This design was run with a modified .lib file in place of the original IHP SG13G2 PDK's. Gate delays, capacitances and power were changed (see the excerpt below), so these are not the results of the original IHP SG13G2. The PDK's .lef, .gds and wire RC files are unchanged.

### config.mk
export PLATFORM = ihp-sg13g2
export DESIGN_NAME = mprj2_power_sequencer
export DESIGN_NICKNAME = d
export VERILOG_FILES = /design/src/rtl/mprj2_power_sequencer.sv
export SDC_FILE = /design/constraint.sdc
export NUM_CORES = 1
export LEC_CHECK = 0
export BUFFER_PORTS_ARGS = -buffer_cell sg13g2_buf_2
export CAP_MARGIN = 40
export CELL_PAD_IN_SITES_DETAIL_PLACEMENT = 0
export CELL_PAD_IN_SITES_GLOBAL_PLACEMENT = 2
export CORE_ASPECT_RATIO = 1.2
export CORE_UTILIZATION = 38
export CTS_CLUSTER_DIAMETER = 120
export CTS_CLUSTER_SIZE = 7
export DETAILED_ROUTE_END_ITERATION = 6
export GPL_TIMING_DRIVEN = 1
export LIB_FILES = /design/modified/sg13g2_stdcell_typ_1p20V_25C.lib
export PLACE_DENSITY = 0.8
export SKIP_CTS_REPAIR_TIMING = 1
export SLEW_MARGIN = 20
export SYNTH_ARGS = -nofsm -noshare
export SYNTH_HDL_FRONTEND = slang
export SYNTH_SLANG_ARGS = --single-unit
export TNS_END_PERCENT = 30
### constraint.sdc
create_clock -name wb_clk_i -period 1.58 [get_ports wb_clk_i]
set_input_delay 0.395 -clock wb_clk_i [delete_from_list [all_inputs] [get_ports wb_clk_i]]
set_output_delay 0.395 -clock wb_clk_i [all_outputs]
set_load 0.02 [all_outputs]
### src/rtl/mprj2_power_sequencer.sv
// Power sequencer for user area 2: debounces the domain power-good, then releases
// isolation, the Wishbone path and the LA/IO path in stages, and tears them down in reverse.
module mprj2_power_sequencer #(
   parameter int DEBOUNCE_CYCLES = 16,
   parameter int STAGE_CYCLES    = 4
) (
   input  logic       wb_clk_i,
   input  logic       wb_rst_i,
   input  logic       pwr_good,
   input  logic       en_req,
   input  logic       fault_clr,
   output logic       mprj2_iso_n,
   output logic       mprj2_wb_en,
   output logic       mprj2_la_en,
   output logic       mprj2_ready,
   output logic       fault,
   output logic [2:0] state
);

   typedef enum logic [2:0] {
      S_OFF      = 3'd0,
      S_DEBOUNCE = 3'd1,
      S_ISO_REL  = 3'd2,
      S_WB_EN    = 3'd3,
      S_ON       = 3'd4,
      S_SHDN_LA  = 3'd5,
      S_SHDN_WB  = 3'd6,
      S_FAULT    = 3'd7
   } state_t;

   localparam logic [7:0] DEB_LAST   = 8'(DEBOUNCE_CYCLES - 1);
   localparam logic [7:0] STAGE_LAST = 8'(STAGE_CYCLES - 1);

   state_t     state_reg, state_next;
   logic [7:0] cnt_reg, cnt_next;
   logic       pg_meta_reg, pg_sync_reg;
   logic       iso_n_reg, wb_en_reg, la_en_reg, ready_reg, fault_reg;
   logic       iso_n_next, wb_en_next, la_en_next, ready_next, fault_next;
   logic       deb_done, stage_done;

   assign deb_done   = (cnt_reg == DEB_LAST);
   assign stage_done = (cnt_reg == STAGE_LAST);

   always_comb begin
      state_next = state_reg;
      case (state_reg)
         S_OFF: begin
            if (en_req && pg_sync_reg)
               state_next = S_DEBOUNCE;
         end
         S_DEBOUNCE: begin
            if (!pg_sync_reg || !en_req)
               state_next = S_OFF;
            else if (deb_done)
               state_next = S_ISO_REL;
         end
         S_ISO_REL, S_WB_EN, S_ON: begin
            // Power loss outranks a simultaneous request drop.
            if (!pg_sync_reg)
               state_next = S_FAULT;
            else if (!en_req)
               state_next = S_SHDN_LA;
            else if (stage_done && state_reg == S_ISO_REL)
               state_next = S_WB_EN;
            else if (stage_done && state_reg == S_WB_EN)
               state_next = S_ON;
         end
         S_SHDN_LA: begin
            if (!pg_sync_reg)
               state_next = S_FAULT;
            else if (stage_done)
               state_next = S_SHDN_WB;
         end
         S_SHDN_WB: begin
            if (!pg_sync_reg)
               state_next = S_FAULT;
            else if (stage_done)
               state_next = S_OFF;
         end
         S_FAULT: begin
            if (fault_clr)
               state_next = S_OFF;
         end
         default: state_next = S_OFF;
      endcase

      cnt_next = (state_next != state_reg) ? 8'd0 :
                 (cnt_reg == 8'hFF)        ? cnt_reg : cnt_reg + 8'd1;

      // Outputs are decoded from the next state so they change on the same edge as state.
      iso_n_next = 1'b0;
      wb_en_next = 1'b0;
      la_en_next = 1'b0;
      ready_next = 1'b0;
      fault_next = 1'b0;
      case (state_next)
         S_ISO_REL: iso_n_next = 1'b1;
         S_WB_EN: begin
            iso_n_next = 1'b1;
            wb_en_next = 1'b1;
         end
         S_ON: begin
            iso_n_next = 1'b1;
            wb_en_next = 1'b1;
            la_en_next = 1'b1;
            ready_next = 1'b1;
         end
         S_SHDN_LA: begin
            iso_n_next = 1'b1;
            wb_en_next = 1'b1;
         end
         S_SHDN_WB: iso_n_next = 1'b1;
         S_FAULT:   fault_next = 1'b1;
         default: ;
      endcase
   end

   always_ff @(posedge wb_clk_i or posedge wb_rst_i) begin
      if (wb_rst_i) begin
         state_reg   <= S_OFF;
         cnt_reg     <= 8'd0;
         pg_meta_reg <= 1'b0;
         pg_sync_reg <= 1'b0;
         iso_n_reg   <= 1'b0;
         wb_en_reg   <= 1'b0;
         la_en_reg   <= 1'b0;
         ready_reg   <= 1'b0;
         fault_reg   <= 1'b0;
      end else begin
         state_reg   <= state_next;
         cnt_reg     <= cnt_next;
         pg_meta_reg <= pwr_good;
         pg_sync_reg <= pg_meta_reg;
         iso_n_reg   <= iso_n_next;
         wb_en_reg   <= wb_en_next;
         la_en_reg   <= la_en_next;
         ready_reg   <= ready_next;
         fault_reg   <= fault_next;
      end
   end

   assign mprj2_iso_n = iso_n_reg;
   assign mprj2_wb_en = wb_en_reg;
   assign mprj2_la_en = la_en_reg;
   assign mprj2_ready = ready_reg;
   assign fault       = fault_reg;
   assign state       = state_reg;

endmodule

### ihp-sg13g2_excerpts/config.mk
# Excerpt of ihp-sg13g2/config.mk
# The design's config.mk overrides what is set with ?=.
export DONT_USE_CELLS += \
sg13g2_lgcp_1 \
sg13g2_sighold \
sg13g2_slgcp_1 \
sg13g2_dfrbp_2
export CORE_MARGIN ?= 17.5
export PLACE_DENSITY ?= 0.65
export MIN_ROUTING_LAYER    ?= Metal2
export MAX_ROUTING_LAYER    ?= Metal5
### ihp-sg13g2_excerpts/tech.lef
# Excerpt of ihp-sg13g2/lef/sg13g2_tech.lef
LAYER Metal2
  TYPE ROUTING ;
  DIRECTION VERTICAL ;
  PITCH 0.48 ;
  WIDTH 0.20 ;
END Metal2
LAYER Metal3
  TYPE ROUTING ;
  DIRECTION HORIZONTAL ;
  PITCH 0.42 ;
  WIDTH 0.20 ;
END Metal3
LAYER Metal4
  TYPE ROUTING ;
  DIRECTION VERTICAL ;
  PITCH 0.48 ;
  WIDTH 0.20 ;
END Metal4
LAYER Metal5
  TYPE ROUTING ;
  DIRECTION HORIZONTAL ;
  PITCH 0.42 ;
  WIDTH 0.20 ;
END Metal5
# Excerpt of ihp-sg13g2/lef/sg13g2_stdcell.lef
SITE CoreSite
  CLASS CORE ;
  SIZE 0.48 BY 3.78 ;
END CoreSite
### ihp-sg13g2_excerpts/setRC.tcl
# Excerpt of ihp-sg13g2/setRC.tcl
# kohm/um and pF/um, for estimates until the routed wires are extracted.
set_layer_rc -layer Metal2 -resistance 2.53519E-03 -capacitance 1.69121E-04
set_layer_rc -layer Metal3 -resistance 1.54329E-03 -capacitance 1.82832E-04
set_layer_rc -layer Metal4 -resistance 6.31424E-04 -capacitance 1.66454E-04
set_layer_rc -layer Metal5 -resistance 6.84051E-04 -capacitance 8.57431E-05
set_wire_rc -signal -resistance 2.07259E-03 -capacitance 1.73072E-04
set_wire_rc -clock -resistance 2.48603E-03 -capacitance 1.44812E-04
### ihp-sg13g2_excerpts/modified/cells.lib
/* Modified .lib (not the original IHP SG13G2 values) */
/* Excerpt of the modified library that the flow read. Cells: for some kinds of gate, the type with
   the most instances after synthesis of the first run. Some cells of the worst setup path after
   synthesis of the first run are included. Delay tables are given for some arcs of that path, cut
   to the rows and columns near its slews and loads. Where several tables fit an arc's edges, the
   slowest sets its delay; tables that set no delay on this path are left out. The other tables are
   samples, cut to their first index points. Other cells, attributes and tables are omitted. */
/* /design/modified/sg13g2_stdcell_typ_1p20V_25C.lib (modified) */
library (sg13g2_stdcell_typ_1p20V_25C) {
  delay_model : table_lookup;
  capacitive_load_unit (1,pf);
  leakage_power_unit : "1pW";
  time_unit : "1ns";
  voltage_unit : "1V";
  nom_voltage : 1.2;
  power_lut_template (POWER_7x7ds1) {
    variable_1 : input_transition_time;
    variable_2 : total_output_net_capacitance;
  }
  lu_table_template (TIMING_DELAY_7x7ds1) {
    variable_1 : input_net_transition;
    variable_2 : total_output_net_capacitance;
  }
  power_lut_template (passive_POWER_7x1ds1) {
    variable_1 : input_transition_time;
  }
  cell (sg13g2_a21o_1) {
    area : 12.7008;
    pin (X) {
      direction : "output";
      function : "((A1*A2)+B1)";
      timing () {
        related_pin : "A2";
        timing_sense : positive_unate;
        timing_type : combinational;
        when : "!B1";
        cell_fall (TIMING_DELAY_7x7ds1) {
          index_1 ("0.0186, 0.0966");
          index_2 ("0.001, 0.0234");
          values ( \
            "0.112619, 0.184837", \
            "0.14762, 0.220575" \
          );
        }
      }
    }
    pin (A1) {
      direction : "input";
      capacitance : 0.00252735;
    }
    pin (A2) {
      direction : "input";
      capacitance : 0.00261083;
    }
    pin (B1) {
      direction : "input";
      capacitance : 0.00244742;
    }
  }
  cell (sg13g2_a21oi_1) {
    area : 9.072;
    cell_leakage_power : 112.187;
    pin (Y) {
      direction : "output";
      function : "!((A1*A2)+B1)";
    }
    pin (A1) {
      direction : "input";
      capacitance : 0.00280295;
    }
    pin (A2) {
      direction : "input";
      capacitance : 0.00283603;
    }
    pin (B1) {
      direction : "input";
      capacitance : 0.00267681;
    }
  }
  cell (sg13g2_a221oi_1) {
    area : 14.5152;
    pin (Y) {
      direction : "output";
      function : "!((A1*A2)+(B1*B2)+C1)";
      timing () {
        related_pin : "A1";
        timing_sense : negative_unate;
        timing_type : combinational;
        when : "(A2 * B1 * !B2 * !C1)";
        cell_rise (TIMING_DELAY_7x7ds1) {
          index_1 ("0.0186, 0.0966");
          index_2 ("0.001, 0.0234");
          values ( \
            "0.119605, 0.344232", \
            "0.151353, 0.378336" \
          );
        }
      }
    }
    pin (A1) {
      direction : "input";
      capacitance : 0.00275889;
    }
    pin (A2) {
      direction : "input";
      capacitance : 0.0027923;
    }
    pin (B1) {
      direction : "input";
      capacitance : 0.00271981;
    }
    pin (B2) {
      direction : "input";
      capacitance : 0.00280915;
    }
    pin (C1) {
      direction : "input";
      capacitance : 0.00265599;
    }
  }
  cell (sg13g2_and2_1) {
    area : 9.072;
    cell_leakage_power : 122.473;
    pin (X) {
      direction : "output";
      function : "(A*B)";
      timing () {
        related_pin : "A";
        timing_sense : positive_unate;
        timing_type : combinational;
        cell_rise (TIMING_DELAY_7x7ds1) {
          index_1 ("0.0186, 0.0966");
          index_2 ("0.001, 0.0234, 0.039");
          values ( \
            "0.051712, 0.105364, 0.139452", \
            "0.07682, 0.131231, 0.16526" \
          );
        }
      }
      internal_power () {
        related_pin : "B";
        rise_power (POWER_7x7ds1) {
          index_1 ("0.0186, 0.0966");
          index_2 ("0.001, 0.0234, 0.039");
          values ( \
            "0.00731058, 0.00768711, 0.0076893", \
            "0.00707993, 0.00741699, 0.00750712" \
          );
        }
      }
    }
    pin (A) {
      direction : "input";
      capacitance : 0.00183064;
    }
    pin (B) {
      direction : "input";
      capacitance : 0.00182601;
    }
  }
  cell (sg13g2_buf_8) {
    area : 23.5872;
    cell_leakage_power : 429.468;
    pin (X) {
      direction : "output";
      function : "A";
      timing () {
        related_pin : "A";
        timing_sense : positive_unate;
        timing_type : combinational;
        cell_rise (TIMING_DELAY_7x7ds1) {
          index_1 ("0.0186, 0.0966");
          index_2 ("0.001, 0.1872, 0.312");
          values ( \
            "0.0502834, 0.11584, 0.15532", \
            "0.0843107, 0.150926, 0.190272" \
          );
        }
      }
    }
    pin (A) {
      direction : "input";
      capacitance : 0.00659565;
    }
  }
  cell (sg13g2_dfrbpq_1) {
    area : 48.9888;
    cell_leakage_power : 689.197;
    pin (Q) {
      direction : "output";
      function : "IQ";
      timing () {
        related_pin : "CLK";
        timing_sense : non_unate;
        timing_type : rising_edge;
        cell_rise (TIMING_DELAY_7x7ds1) {
          index_1 ("0.0186, 0.0966, 0.174");
          index_2 ("0.001, 0.0234, 0.039");
          values ( \
            "0.165691, 0.234849, 0.280764", \
            "0.205516, 0.275284, 0.321322", \
            "0.232725, 0.302365, 0.348391" \
          );
        }
      }
    }
    pin (CLK) {
      direction : "input";
      capacitance : 0.00238192;
      internal_power () {
        rise_power (passive_POWER_7x1ds1) {
          index_1 ("0.0186, 0.0966, 0.174");
          values ( \
            "0.00961072, 0.00927463, 0.0092976" \
          );
        }
      }
    }
    pin (D) {
      direction : "input";
      capacitance : 0.00122087;
    }
    pin (RESET_B) {
      direction : "input";
      capacitance : 0.00437453;
    }
    ff (IQ,IQN) {
      clear : "RESET_B'";
      clocked_on : "CLK";
      next_state : "D";
    }
  }
  cell (sg13g2_inv_1) {
    area : 5.4432;
    cell_leakage_power : 76.2339;
    pin (Y) {
      direction : "output";
      function : "!(A)";
      timing () {
        related_pin : "A";
        timing_sense : negative_unate;
        timing_type : combinational;
        cell_rise (TIMING_DELAY_7x7ds1) {
          index_1 ("0.0186, 0.0966");
          index_2 ("0.001, 0.0234, 0.039");
          values ( \
            "0.0217986, 0.0899907, 0.135825", \
            "0.0422234, 0.135022, 0.182683" \
          );
        }
      }
    }
    pin (A) {
      direction : "input";
      capacitance : 0.00246601;
    }
  }
  cell (sg13g2_nand2_1) {
    area : 7.2576;
    cell_leakage_power : 57.6844;
    pin (Y) {
      direction : "output";
      function : "!(A*B)";
      internal_power () {
        related_pin : "B";
        rise_power (POWER_7x7ds1) {
          index_1 ("0.0186, 0.0966");
          index_2 ("0.001, 0.0234, 0.039");
          values ( \
            "0.0013427, 0.00144426, 0.00142727", \
            "0.0012377, 0.00135056, 0.00135414" \
          );
        }
      }
    }
    pin (A) {
      direction : "input";
      capacitance : 0.00225103;
    }
    pin (B) {
      direction : "input";
      capacitance : 0.00232293;
    }
  }
  cell (sg13g2_nand3b_1) {
    area : 12.7008;
    pin (Y) {
      direction : "output";
      function : "!(!A_N*B*C)";
      timing () {
        related_pin : "A_N";
        timing_sense : positive_unate;
        timing_type : combinational;
        cell_rise (TIMING_DELAY_7x7ds1) {
          index_1 ("0.0186, 0.0966");
          index_2 ("0.001, 0.0234");
          values ( \
            "0.0433772, 0.094405", \
            "0.0697941, 0.121322" \
          );
        }
      }
    }
    pin (A_N) {
      direction : "input";
      capacitance : 0.0017336;
    }
    pin (B) {
      direction : "input";
      capacitance : 0.00231901;
    }
    pin (C) {
      direction : "input";
      capacitance : 0.00233208;
    }
  }
  cell (sg13g2_nor2_1) {
    area : 7.2576;
    cell_leakage_power : 84.582;
    pin (Y) {
      direction : "output";
      function : "!(A+B)";
    }
    pin (A) {
      direction : "input";
      capacitance : 0.00212848;
    }
    pin (B) {
      direction : "input";
      capacitance : 0.00204334;
    }
  }
  cell (sg13g2_nor2b_1) {
    area : 9.072;
    pin (Y) {
      direction : "output";
      function : "!(A+!B_N)";
      timing () {
        related_pin : "B_N";
        timing_sense : positive_unate;
        timing_type : combinational;
        cell_rise (TIMING_DELAY_7x7ds1) {
          index_1 ("0.0966, 0.174, 0.3294");
          index_2 ("0.001, 0.0234, 0.039");
          values ( \
            "0.109646, 0.246464, 0.340138", \
            "0.132069, 0.269075, 0.362715", \
            "0.163966, 0.301801, 0.395659" \
          );
        }
      }
    }
    pin (A) {
      direction : "input";
      capacitance : 0.00204644;
    }
    pin (B_N) {
      direction : "input";
      capacitance : 0.00158615;
    }
  }
  cell (sg13g2_o21ai_1) {
    area : 9.072;
    cell_leakage_power : 112.71;
    pin (Y) {
      direction : "output";
      function : "!((A1+A2)*B1)";
      timing () {
        related_pin : "B1";
        timing_sense : negative_unate;
        timing_type : combinational;
        when : "(!A1 * A2)";
        cell_fall (TIMING_DELAY_7x7ds1) {
          index_1 ("0.0186, 0.0966");
          index_2 ("0.001, 0.0234");
          values ( \
            "0.0238154, 0.0978284", \
            "0.0400286, 0.128626" \
          );
        }
      }
    }
    pin (A1) {
      direction : "input";
      capacitance : 0.00222522;
    }
    pin (A2) {
      direction : "input";
      capacitance : 0.0022048;
    }
    pin (B1) {
      direction : "input";
      capacitance : 0.00211836;
    }
  }
  cell (sg13g2_or3_1) {
    area : 12.7008;
    cell_leakage_power : 124.361;
    pin (X) {
      direction : "output";
      function : "(A+B+C)";
      timing () {
        related_pin : "B";
        timing_sense : positive_unate;
        timing_type : combinational;
        cell_fall (TIMING_DELAY_7x7ds1) {
          index_1 ("0.0186, 0.0966");
          index_2 ("0.001, 0.0234");
          values ( \
            "0.111453, 0.176692", \
            "0.135957, 0.201428" \
          );
        }
      }
    }
    pin (A) {
      direction : "input";
      capacitance : 0.0022051;
    }
    pin (B) {
      direction : "input";
      capacitance : 0.00214849;
    }
    pin (C) {
      direction : "input";
      capacitance : 0.00204262;
    }
  }
  cell (sg13g2_xnor2_1) {
    area : 14.5152;
    cell_leakage_power : 161.657;
    pin (Y) {
      direction : "output";
      function : "!(A^B)";
      timing () {
        related_pin : "A";
        timing_sense : non_unate;
        timing_type : combinational;
        cell_rise (TIMING_DELAY_7x7ds1) {
          index_1 ("0.0186, 0.0966");
          index_2 ("0.001, 0.0234, 0.039");
          values ( \
            "0.0342695, 0.117441, 0.174099", \
            "0.0516208, 0.137707, 0.194594" \
          );
        }
      }
    }
    pin (A) {
      direction : "input";
      capacitance : 0.0037666;
    }
    pin (B) {
      direction : "input";
      capacitance : 0.00340917;
    }
  }
}
(results with the modified .lib)
; The excerpt's cells in the synthesized netlist of the first run
[synth_cells_by_type]
columns = cell, n, total_area_um2
row1 = dfrbpq_1, 17, 832.8
row2 = nand2_1, 13, 94.3
row3 = and2_1, 9, 81.6
row4 = inv_1, 8, 43.5
row5 = a21oi_1, 7, 63.5
row6 = nor2_1, 7, 50.8
row7 = nor2b_1, 6, 54.4
row8 = o21ai_1, 6, 54.4
row9 = xnor2_1, 4, 58.1
row10 = a21o_1, 4, 50.8
row11 = buf_8, 3, 70.8
row12 = a221oi_1, 3, 43.5
row13 = or3_1, 3, 38.1
row14 = nand3b_1, 1, 12.7
row15 = types not in the excerpt (14), 29, 313.9
row16 = total, 120, 1863.4

; Slew, load and delay along the worst setup path after synthesis of the first run
; OpenSTA, ideal clock, no wires.
[synth_path_start]
path_type = input-to-reg
input_arrival_ns = 0.3950
[synth_arcs]
columns = cell, arc, edge_in_out, in_slew_ns, load_cap_pF, cell_delay_ns
row1 = nand3b_1, A_N->Y, rise->rise, 0.0000, 0.0022, 0.0398
row2 = o21ai_1, B1->Y, rise->fall, 0.0396, 0.0026, 0.0336
row3 = a21o_1, A2->X, fall->fall, 0.0286, 0.0085, 0.1414
row4 = or3_1, B->X, fall->fall, 0.0488, 0.0028, 0.1261
row5 = a221oi_1, A1->Y, fall->rise, 0.0294, 0.0144, 0.2586
row6 = nor2b_1, B_N->Y, rise->rise, 0.2761, 0.0012, 0.1543
[synth_path_end]
arrival_time_ns = 1.1490
t_required_ns = 1.4515
slack_ns = 0.3025

(results with the modified .lib)
==> results of run 1 <==
-- cells in the mapped netlist, types with 2 or more instances --
library cell	n	area share
sg13g2_nor2_1	7	0.027
sg13g2_and3_1	3	0.020
sg13g2_nand2_1	13	0.051
sg13g2_nor3_1	3	0.015
sg13g2_and2_1	9	0.044
sg13g2_nand3_1	7	0.034
sg13g2_and4_1	2	0.016
sg13g2_dfrbpq_1	17	0.45
sg13g2_xnor2_1	4	0.031
sg13g2_a21oi_1	7	0.034
sg13g2_nand2b_1	3	0.015
sg13g2_inv_1	8	0.023
sg13g2_a21o_1	4	0.027
sg13g2_a221oi_1	3	0.023
sg13g2_o21ai_1	6	0.029
sg13g2_buf_8	3	0.038
sg13g2_nand4_1	2	0.012
sg13g2_or2_1	2	0.0097
sg13g2_nor2b_1	6	0.029
sg13g2_or3_1	3	0.020
-- where the power goes --
| part | internal (mW) | switching [mW] |
|---|---|---|
| Clock | 0.116 | 0.0867 |
| Sequential | 0.631 | 0.0402 |
| Combinational | 0.216 | 0.297 |
| Total | 0.963 | 0.424 |
-- path summary, 6_finish.rpt --
| check | end | cells after the start | startpoint | slack, ns |
|---|---|---|---|---|
| setup / recovery | cnt_reg[7] | 8 | state[2] | 0.26 |
| hold / removal | pg_sync_reg | 0 | pg_meta_reg | 0.21 |
| setup reg to reg | cnt_reg[7] | 8 | state[2] | 0.26 |
| hold reg to reg | pg_sync_reg | 0 | pg_meta_reg | 0.21 |
| max in group asynchronous | cnt_reg[1] | 3 | wb_rst_i | 0.89 |
| min in group asynchronous | pg_meta_reg | 2 | wb_rst_i | 0.45 |
-- logic make-up after synthesis --
logic type	count (synthesis)
buffers and inverters	14
and+or+nand+nor	63
xor gates and xnor gates	4
DFF	17
AOI/OAI and AO/OA	22
-- cells in the final DEF (no fill, tap or decap) --
| master | count |
|---|---|
| sg13g2_buf_1 | 10 |
| sg13g2_nor2_1 | 7 |
| sg13g2_a21o_1 | 4 |
| sg13g2_buf_2 | 12 |
| sg13g2_nor4_2 | 1 |
| sg13g2_nand3_1 | 7 |
| sg13g2_or3_1 | 3 |
| sg13g2_nand2_1 | 13 |
| sg13g2_and3_1 | 3 |
| sg13g2_nand4_1 | 2 |
| sg13g2_nand3b_1 | 1 |
| sg13g2_buf_4 | 5 |
| sg13g2_nor2b_1 | 6 |
| sg13g2_a21oi_1 | 7 |
| sg13g2_and2_1 | 9 |
| sg13g2_nand2b_1 | 3 |
| sg13g2_a221oi_1 | 3 |
| sg13g2_or2_1 | 2 |
| sg13g2_nor3_1 | 3 |
| sg13g2_o21ai_1 | 6 |
| sg13g2_inv_1 | 11 |
| sg13g2_xnor2_1 | 4 |
| sg13g2_a22oi_1 | 1 |
| sg13g2_nor4_1 | 1 |
| sg13g2_and4_1 | 2 |
| sg13g2_dfrbpq_1 | 17 |
| sg13g2_a21oi_2 | 1 |
-- through the flow --
| stage | hold WS (ns) | total power [mW] |
|---|---|---|
| final | 0.209 | 1.39 |
| after floorplan | 0.194 | 1.08 |
| after global placement | 0.197 | 1.19 |
| after global routing | 0.219 | 1.50 |
| after CTS | 0.215 | 1.40 |
| after detailed placement | 0.207 | 1.19 |
-- layout make-up --
class / instances / area share
timing repair buffer: 22 / 0.0893
clock buffer: 5 / 0.0357
multi-input combinational: 89 / 0.436
sequential: 17 / 0.410
clock inverter: 3 / 0.00804
inverter: 8 / 0.0214
-- worst max-delay path, cell delays in order, from the launching register on --
cell	delay (ns)
sg13g2_dfrbpq_1	0.25
sg13g2_buf_1	0.15
sg13g2_nand2_1	0.07
sg13g2_nor3_1	0.11
sg13g2_or3_1	0.11
sg13g2_nand3_1	0.06
sg13g2_a221oi_1	0.17
sg13g2_buf_1	0.15
sg13g2_nor2b_1	0.12
-- routing by layer --
layer | track usage | wire, microns | vias to the layer above
Metal1 | - | - | 469
Metal4 | 0 | 70 | 0
Metal5 | 0 | 0 | -
Metal2 | 0.120 | 1830 | 387
Metal3 | 0.0562 | 1170 | 18
==> results.cfg, run 1 <==
[finish]
largest_reg_flops = 8
n_antenna_cell = 0
ff_latch_area_sq_um = 833
finished_cell_area_sq_mm = 0.00203
post-route-util = 0.447
area_growth_pct = 9.06
fillerInstances = 282
multi_input_gate_area_sq_um = 885
finalNonFillerCells = 144
drive_above_1_share = 0.132
num-nets-final = 148

[floorplan]
design.core.area_sq_mm = 0.00455
boundaryPins = 13
fp.dieH_microns = 112
core.rowCount = 19
floorplan.die.width_microns = 98.9
full_die_area_sq_mm = 0.0111
start_util = 0.409
tap_cells = 0

[setup_path]
worstPathMaxFanout = 8
timing.setup.critical_path_class = reg -> reg
end_kind = flop
cp_data_arrival_time_ns = 1.35
timing.critical_path.required_ns = 1.61
critical_path.startpoint_type = flop

[timing]
postLayoutSetupSlackWorst_ns = 0.261
grt_setup_unrepaired = false
finalCriticalPeriod_ns = 1.32
finalHoldViolCount = 0
part_of_the_cycle_the_worst_path_needs = 0.835
timing_worst_slew_pin_value_ns = 0.281
drv_slew = 0
fin_skew_ns = 0.00264
setup_viol_count_final = 0
setup-tns-final_ns = 0
maxClockFrequency_ghz = 0.758
fanout_violations = 0
slew_headroom = 0.888

[place]
portBuffers = 12
detailed_place.area_sq_mm = 0.00194
total_placed_cells_including_tap_cells = 136
hpwlAfterDp_microns = 2410
pre_cts_ws_ns = 0.188
finalWeightedCongestion = 0.451

[routing]
drt_wl_total_microns = 3080
dr.first_iter.drc_count = 37
post-route-drc-count = 0
routed-via-count = 874
number_of_detailed_routing_iterations_run_before_antenna_repair = 4
final_antenna_net_count = 0
average_wire_per_cell_in_the_routed_design_microns = 21.4
post_drt_via_cell_ratio = 6.07

[yosys]
synth_compound_area_frac = 0.128
synth.avg_cell_area_sq_um = 15.5
synth_comb_area_leader = simple AND/OR/NAND/NOR gates
yosysUniqueCellTypes = 28
yosysWarnings = 1
postSynthCellCount = 120
synth_nets = 125
synthesized_flop_and_latch_total = 17
syn_area_sq_mm = 0.00186
seq_area_frac_synth = 0.447
synth-xor-area-share = 0.0312
synth_simple_gate_area_frac = 0.316
synth.mux.area_fraction = 0
synthFlopType = sg13g2_dfrbpq_1

[global_routing]
grt_antenna_before_repair = 0
overflow_after_grt = 0
global_route_wire_length_before_repair_microns = 4920
grt_pass1_vias = 860
globalRouteTotalUtil = 0.0421
maximum_number_of_pins_on_one_net_before_global_route_repair = 9

[power]
p_per_area_mw_per_mm2 = 683
cellLeakagePower_nw = 121
worst_ir_drop_vdd_v = 0.00572

[clock_tree]
tritoncts = built
tritoncts_num_sinks = 17
tritoncts.num_buffers = 5
clk_pin_slew_worst_paths_ns = 0.03
cts.htree.levels = 2
root_buffer = sg13g2_buf_4
clk_latency_worst_skew_pair_ns = 0.16
clk_path_buf_depth = 2

[flow_run]
max-cap-violations = 0

[outcome]
run_status = complete, no violations

[hold_path]
hold_path_class = reg -> reg
Note: power is estimated with default switching activity, not from simulation.
==> inputs of run 2 (changes only) <==
clock period = 1.4 ns   (was 1.58 ns; I/O delays follow)
(results with the modified .lib)
==> run 2 against run 1 <==
Maximum frequency increased by 4.9%. Clock power increased by 14%. Die area unchanged. Critical path depth decreased by 1. Clock skew about the same. Sequential power increased by 14%. Design area increased by 1.1%. Hold slack got worse by 0.0046 ns. Clock-buffer cell count unchanged. Global-route usage increased by 0.19 points. First-iteration DRC count increased by 110%. Core utilization increased by 0.48 points. Critical endpoint unchanged.
==> results.cfg, run 2 (same netlist as run 1, synthesis figures left out) <==
[setup_path]
cpMostUsedCell = sg13g2_buf_1
reg2reg_to = cnt_reg[7]
path_cells = buf_1 > a21oi_2 > a21o_1 > or3_1 > a221oi_1 > buf_1 > nor2b_1
worstPathMaxFanout = 8
critical_path.startpoint_type = flop
timing.critical_path.required_ns = 1.43
cp_slowest_stage_delay_ns = 0.26
end_kind = flop
regToRegSetupSlack_ns = 0.14
regToRegStartpoint = state[0]
cp_data_arrival_time_ns = 1.29
rr_worst_depth = 7
timing.critical_path.slowest_stage_cell = sg13g2_dfrbpq_1
timing.setup.critical_path_class = reg -> reg

[finish]
n_antenna_cell = 0
finished_cell_area_sq_mm = 0.00205
final_cell_mix = 17 x sg13g2_dfrbpq_1, 13 x sg13g2_nand2_1, 13 x sg13g2_buf_1
post-route-util = 0.451
area_growth_pct = 10.2
largest_reg_flops = 8
drive_above_1_share = 0.129
layout_commonest_cell = sg13g2_dfrbpq_1
num-nets-final = 151

[hold_path]
hold_path_class = reg -> reg
hold_depth = 0
min-delay-start = pg_meta_reg
worstHoldEndpoint = pg_sync_reg

[global_routing]
maximum_number_of_pins_on_one_net_before_global_route_repair = 9
globalRouteTotalUtil = 0.0441
global_route_wire_length_before_repair_microns = 5210
grt_antenna_before_repair = 0
grt_pass1_vias = 893
overflow_after_grt = 0

[floorplan]
floorplan.die.width_microns = 98.9
tap_cells = 0
design.core.area_sq_mm = 0.00455
boundaryPins = 13
fp.dieH_microns = 112
start_util = 0.409
full_die_area_sq_mm = 0.0111
core.rowCount = 19

[power]
sw_share = 0.307
cellLeakagePower_nw = 118
p_per_area_mw_per_mm2 = 774
worst_ir_drop_vdd_v = 0.00499
power.share.combinational = 0.374
internal_power_mw = 1.10
power.share.sequential = 0.481
clockPowerShare = 0.146
netSwitchingPower_mw = 0.488
fin_total_pwr_mw = 1.59

[outcome]
run_status = complete, no violations

[timing]
setup_viol_count_final = 0
setup-tns-final_ns = 0
part_of_the_cycle_the_worst_path_needs = 0.898
fanout_violations = 0
timing_worst_slew_pin_value_ns = 0.210
finalCriticalPeriod_ns = 1.26
grt_setup_unrepaired = false
fin_skew_ns = 0.00306
fin_hold_ws_ns = 0.204
drv_slew = 0
slew_headroom = 0.916
maxClockFrequency_ghz = 0.795
finalHoldViolCount = 0

[clock_tree]
root_buffer = sg13g2_buf_4
clk_path_buf_depth = 2
tritoncts.num_buffers = 5
tritoncts_num_sinks = 17
clk_pin_slew_worst_paths_ns = 0.03
tritoncts = built
cts.htree.levels = 2
clk_latency_worst_skew_pair_ns = 0.16

[flow_run]
max-cap-violations = 0

[routing]
drt_wl_total_microns = 3090
number_of_detailed_routing_iterations_run_before_antenna_repair = 4
final_antenna_net_count = 0
average_wire_per_cell_in_the_routed_design_microns = 21.0
routed-via-count = 894
dr.first_iter.drc_count = 78
post-route-drc-count = 0
post_drt_via_cell_ratio = 6.08

[place]
portBuffers = 12
hpwlAfterDp_microns = 2410
finalWeightedCongestion = 0.453
detailed_place.area_sq_mm = 0.00197
-- run 2: cell types whose count changed in the layout (fill, tap and decap cells not counted), sizes merged --
cell	delta
buf	+3
-- run 2: worst max-delay path: cells and delay by family, from the launching register on --
kind                   cells  cell delay, ns
buffers and inverters      2            0.26
flip-flops                 1            0.26
AND/OR/NAND/NOR            2            0.25
AO/OA/AOI/OAI              3            0.36
-- run 2: layout make-up --
type | instances | area (sq um)
timing repair buffer | 25 | 203
multi-input combinational | 89 | 885
clock inverter | 3 | 16.3
inverter | 8 | 43.5
clock buffer | 5 | 72.6
sequential | 17 | 833
fill | 301 | 2500
-- run 2: metrics by stage --
step | worst slack (ns) | cells
finish | 0.143 | 147
detailed placement | 0.0796 | 139
global route | 0.0202 | 147
CTS | 0.129 | 147
global placement | 0.0657 | 139
floorplan | 0.168 | 120
-- run 2: how the worst max path moves through the flow --
stage                           from          to  slack [ns]  cells past startpoint
final                       state[0]  cnt_reg[7]        0.14                      7
after floorplan            fault_clr  cnt_reg[7]        0.17                      6
after global routing      cnt_reg[4]  cnt_reg[7]        0.02                      8
after CTS                   state[0]  cnt_reg[7]        0.13                      7
after global placement     fault_clr  cnt_reg[7]        0.07                      8
after detailed placement   fault_clr  cnt_reg[7]        0.08                      8
-- run 2: power by group through the flow --
stage               combinational, mW  clock, mW  sequential [mW]
CTS                             0.603      0.238            0.765
detailed placement              0.596          0            0.770
floorplan                       0.409          0            0.804
global route                    0.680      0.261            0.776
finish                          0.594      0.231            0.764
global placement                0.600          0            0.767
-- run 2: per-layer routing --
layer   track usage  vias up  routed length (microns)
Metal1            -      477                        -
Metal5            0        -                        0
Metal4      0.00396        0                      143
Metal3       0.0562       26                     1130
Metal2        0.124      391                     1810
==> inputs of run 3 (changes only) <==
CTS_BUF_LIST = sg13g2_buf_16   (was unset)
GPL_TIMING_DRIVEN = unset   (was 1)
(results with the modified .lib)
==> run 3 against run 2 <==
Core utilization increased by 3.4 points. Non-clock buffer count is the same. Critical path type unchanged. Largest cell class unchanged. Clock skew shrank 0.0023 ns. Global-route usage about the same. Via count decreased by 1.0%. Critical endpoint unchanged. Sequential power about the same. Power increased by 25%.
==> results.cfg, run 3 (same netlist as run 1, synthesis figures left out) <==
[outcome]
run_status = complete, no violations

[clock_tree]
cts.htree.levels = 2
clk_latency_worst_skew_pair_ns = 0.11
clk_pin_slew_worst_paths_ns = 0.02
tritoncts_num_sinks = 17
tritoncts.num_buffers = 5
tritoncts = built
root_buffer = sg13g2_buf_16
clk_path_buf_depth = 2

[routing]
drt_wl_total_microns = 3030
wl_metal4_microns = 165
wire_length_on_metal2_microns = 1710
metal3WireLength_microns = 1150
final_antenna_net_count = 0
average_wire_per_cell_in_the_routed_design_microns = 20.6
post_drt_via_cell_ratio = 6.02
number_of_detailed_routing_iterations_run_before_antenna_repair = 4
post-route-drc-count = 0
dr.first_iter.drc_count = 59
routed-via-count = 885

[timing]
fin_skew_ns = 0.000790
fanout_violations = 0
drv_slew = 0
finalHoldViolCount = 0
maxClockFrequency_ghz = 0.809
setup_viol_count_final = 0
slew_headroom = 0.915
setup-tns-final_ns = 0
timing_worst_slew_pin_value_ns = 0.213
part_of_the_cycle_the_worst_path_needs = 0.883
grt_setup_unrepaired = false
finalCriticalPeriod_ns = 1.24

[setup_path]
cp_data_arrival_time_ns = 1.22
regToRegStartpoint = state[0]
crit_buf_inv = 2
worstPathMaxFanout = 8
timing.setup.critical_path_class = reg -> reg
cp_slowest_stage_delay_ns = 0.25
rr_worst_depth = 7
cpLargestDelayFamily = compound AO/OA/AOI/OAI gates
timing.critical_path.required_ns = 1.38
cpMostUsedCell = sg13g2_buf_1
path_cells = buf_1 > a21oi_2 > a21o_1 > or3_1 > a221oi_1 > buf_1 > nor2b_1
regToRegSetupSlack_ns = 0.16
timing.critical_path.slowest_stage_cell = sg13g2_dfrbpq_1
end_kind = flop
reg2reg_to = cnt_reg[7]
critical_path.startpoint_type = flop

[finish]
num-nets-final = 151
area_growth_pct = 18.5
multi_input_gate_area_sq_um = 885
drive_above_1_share = 0.129
final_cell_mix = 17 x sg13g2_dfrbpq_1, 13 x sg13g2_nand2_1, 13 x sg13g2_buf_1
fillerInstances = 283
finished_cell_area_sq_mm = 0.00221
layout_commonest_cell = sg13g2_dfrbpq_1
ff_latch_area_sq_um = 833
largest_reg_flops = 8
n_antenna_cell = 0

[global_routing]
grt_pass1_vias = 896
global_route_wire_length_before_repair_microns = 5180
maximum_number_of_pins_on_one_net_before_global_route_repair = 9
grt_antenna_before_repair = 0
overflow_after_grt = 0
globalRouteTotalUtil = 0.0443

[power]
cellLeakagePower_nw = 115
worst_ir_drop_vdd_v = 0.00790
p_per_area_mw_per_mm2 = 903

[hold_path]
hold_path_class = reg -> reg
worstHoldEndpoint = pg_sync_reg
min-delay-start = pg_meta_reg
hold_depth = 0

[floorplan]
start_util = 0.409
fp.dieH_microns = 112
design.core.area_sq_mm = 0.00455
full_die_area_sq_mm = 0.0111
core.rowCount = 19
tap_cells = 0
floorplan.die.width_microns = 98.9
boundaryPins = 13

[place]
portBuffers = 12
finalWeightedCongestion = 0.453
detailed_place.area_sq_mm = 0.00197
hpwlAfterDp_microns = 2410

[flow_run]
max-cap-violations = 0
==> run 3: cell count changes in the layout (fill, tap and decap cells not counted) <==
cell | previous run | this run
sg13g2_buf_16 | 0 | 5
sg13g2_buf_4 | 5 | 0
==> run 3: cell type report <==
type	instances	share of cell area
inverters	8	0.0197
flip-flops and latches	17	0.377
clock buffers	5	0.103
repair buffers	25	0.0920
multi-input cells	89	0.401
clock inverters	3	0.00740
==> run 3: how the worst max path moves through the flow <==
stage | start | end | slack (ns) | cells past startpoint
2_1_floorplan | fault_clr | cnt_reg[7] | 0.17 | 6
4_1_cts | state[0] | cnt_reg[7] | 0.13 | 7
3_5_place_dp | fault_clr | cnt_reg[7] | 0.08 | 8
6_report | state[0] | cnt_reg[7] | 0.16 | 7
5_1_grt | state[0] | cnt_reg[7] | 0.02 | 7
3_3_place_gp | fault_clr | cnt_reg[7] | 0.07 | 8
==> run 3: stage by stage <==
step	cells	utilization	hold WS (ns)	total power, mW	setup WS [ns]
2_1_floorplan	120	-	0.194	1.21	0.168
3_3_place_gp	139	0.432	0.196	1.37	0.0657
3_5_place_dp	139	0.432	0.196	1.37	0.0796
4_1_cts	147	0.485	0.201	2.02	0.132
5_1_grt	147	0.485	0.205	2.13	0.0245
6_report	147	0.485	0.202	1.99	0.163
==> run 3: layer usage <==
layer / global-route usage / up-vias / part of all wire
Metal1: - / 474 / -
Metal2: 0.125 / 395 / 0.56
Metal3: 0.0565 / 16 / 0.38
Metal4: 0.00396 / 0 / 0.055
Metal5: 0 / - / 0
==> run 3: report_power, final <==
part / internal [mW] / total [mW] / switching (mW)
combinational: 0.258 / 0.593 / 0.335
clock: 0.495 / 0.638 / 0.143
sequential: 0.715 / 0.762 / 0.0477
total: 1.47 / 1.99 / 0.526
==> run 3: worst reg2reg max path, stage delays in order, from the launching register on <==
cell and delay [ns]:
sg13g2_dfrbpq_1 0.25, sg13g2_buf_1 0.12, sg13g2_a21oi_2 0.07, sg13g2_a21o_1 0.13, sg13g2_or3_1 0.13, sg13g2_a221oi_1 0.15, sg13g2_buf_1 0.14, sg13g2_nor2b_1 0.11
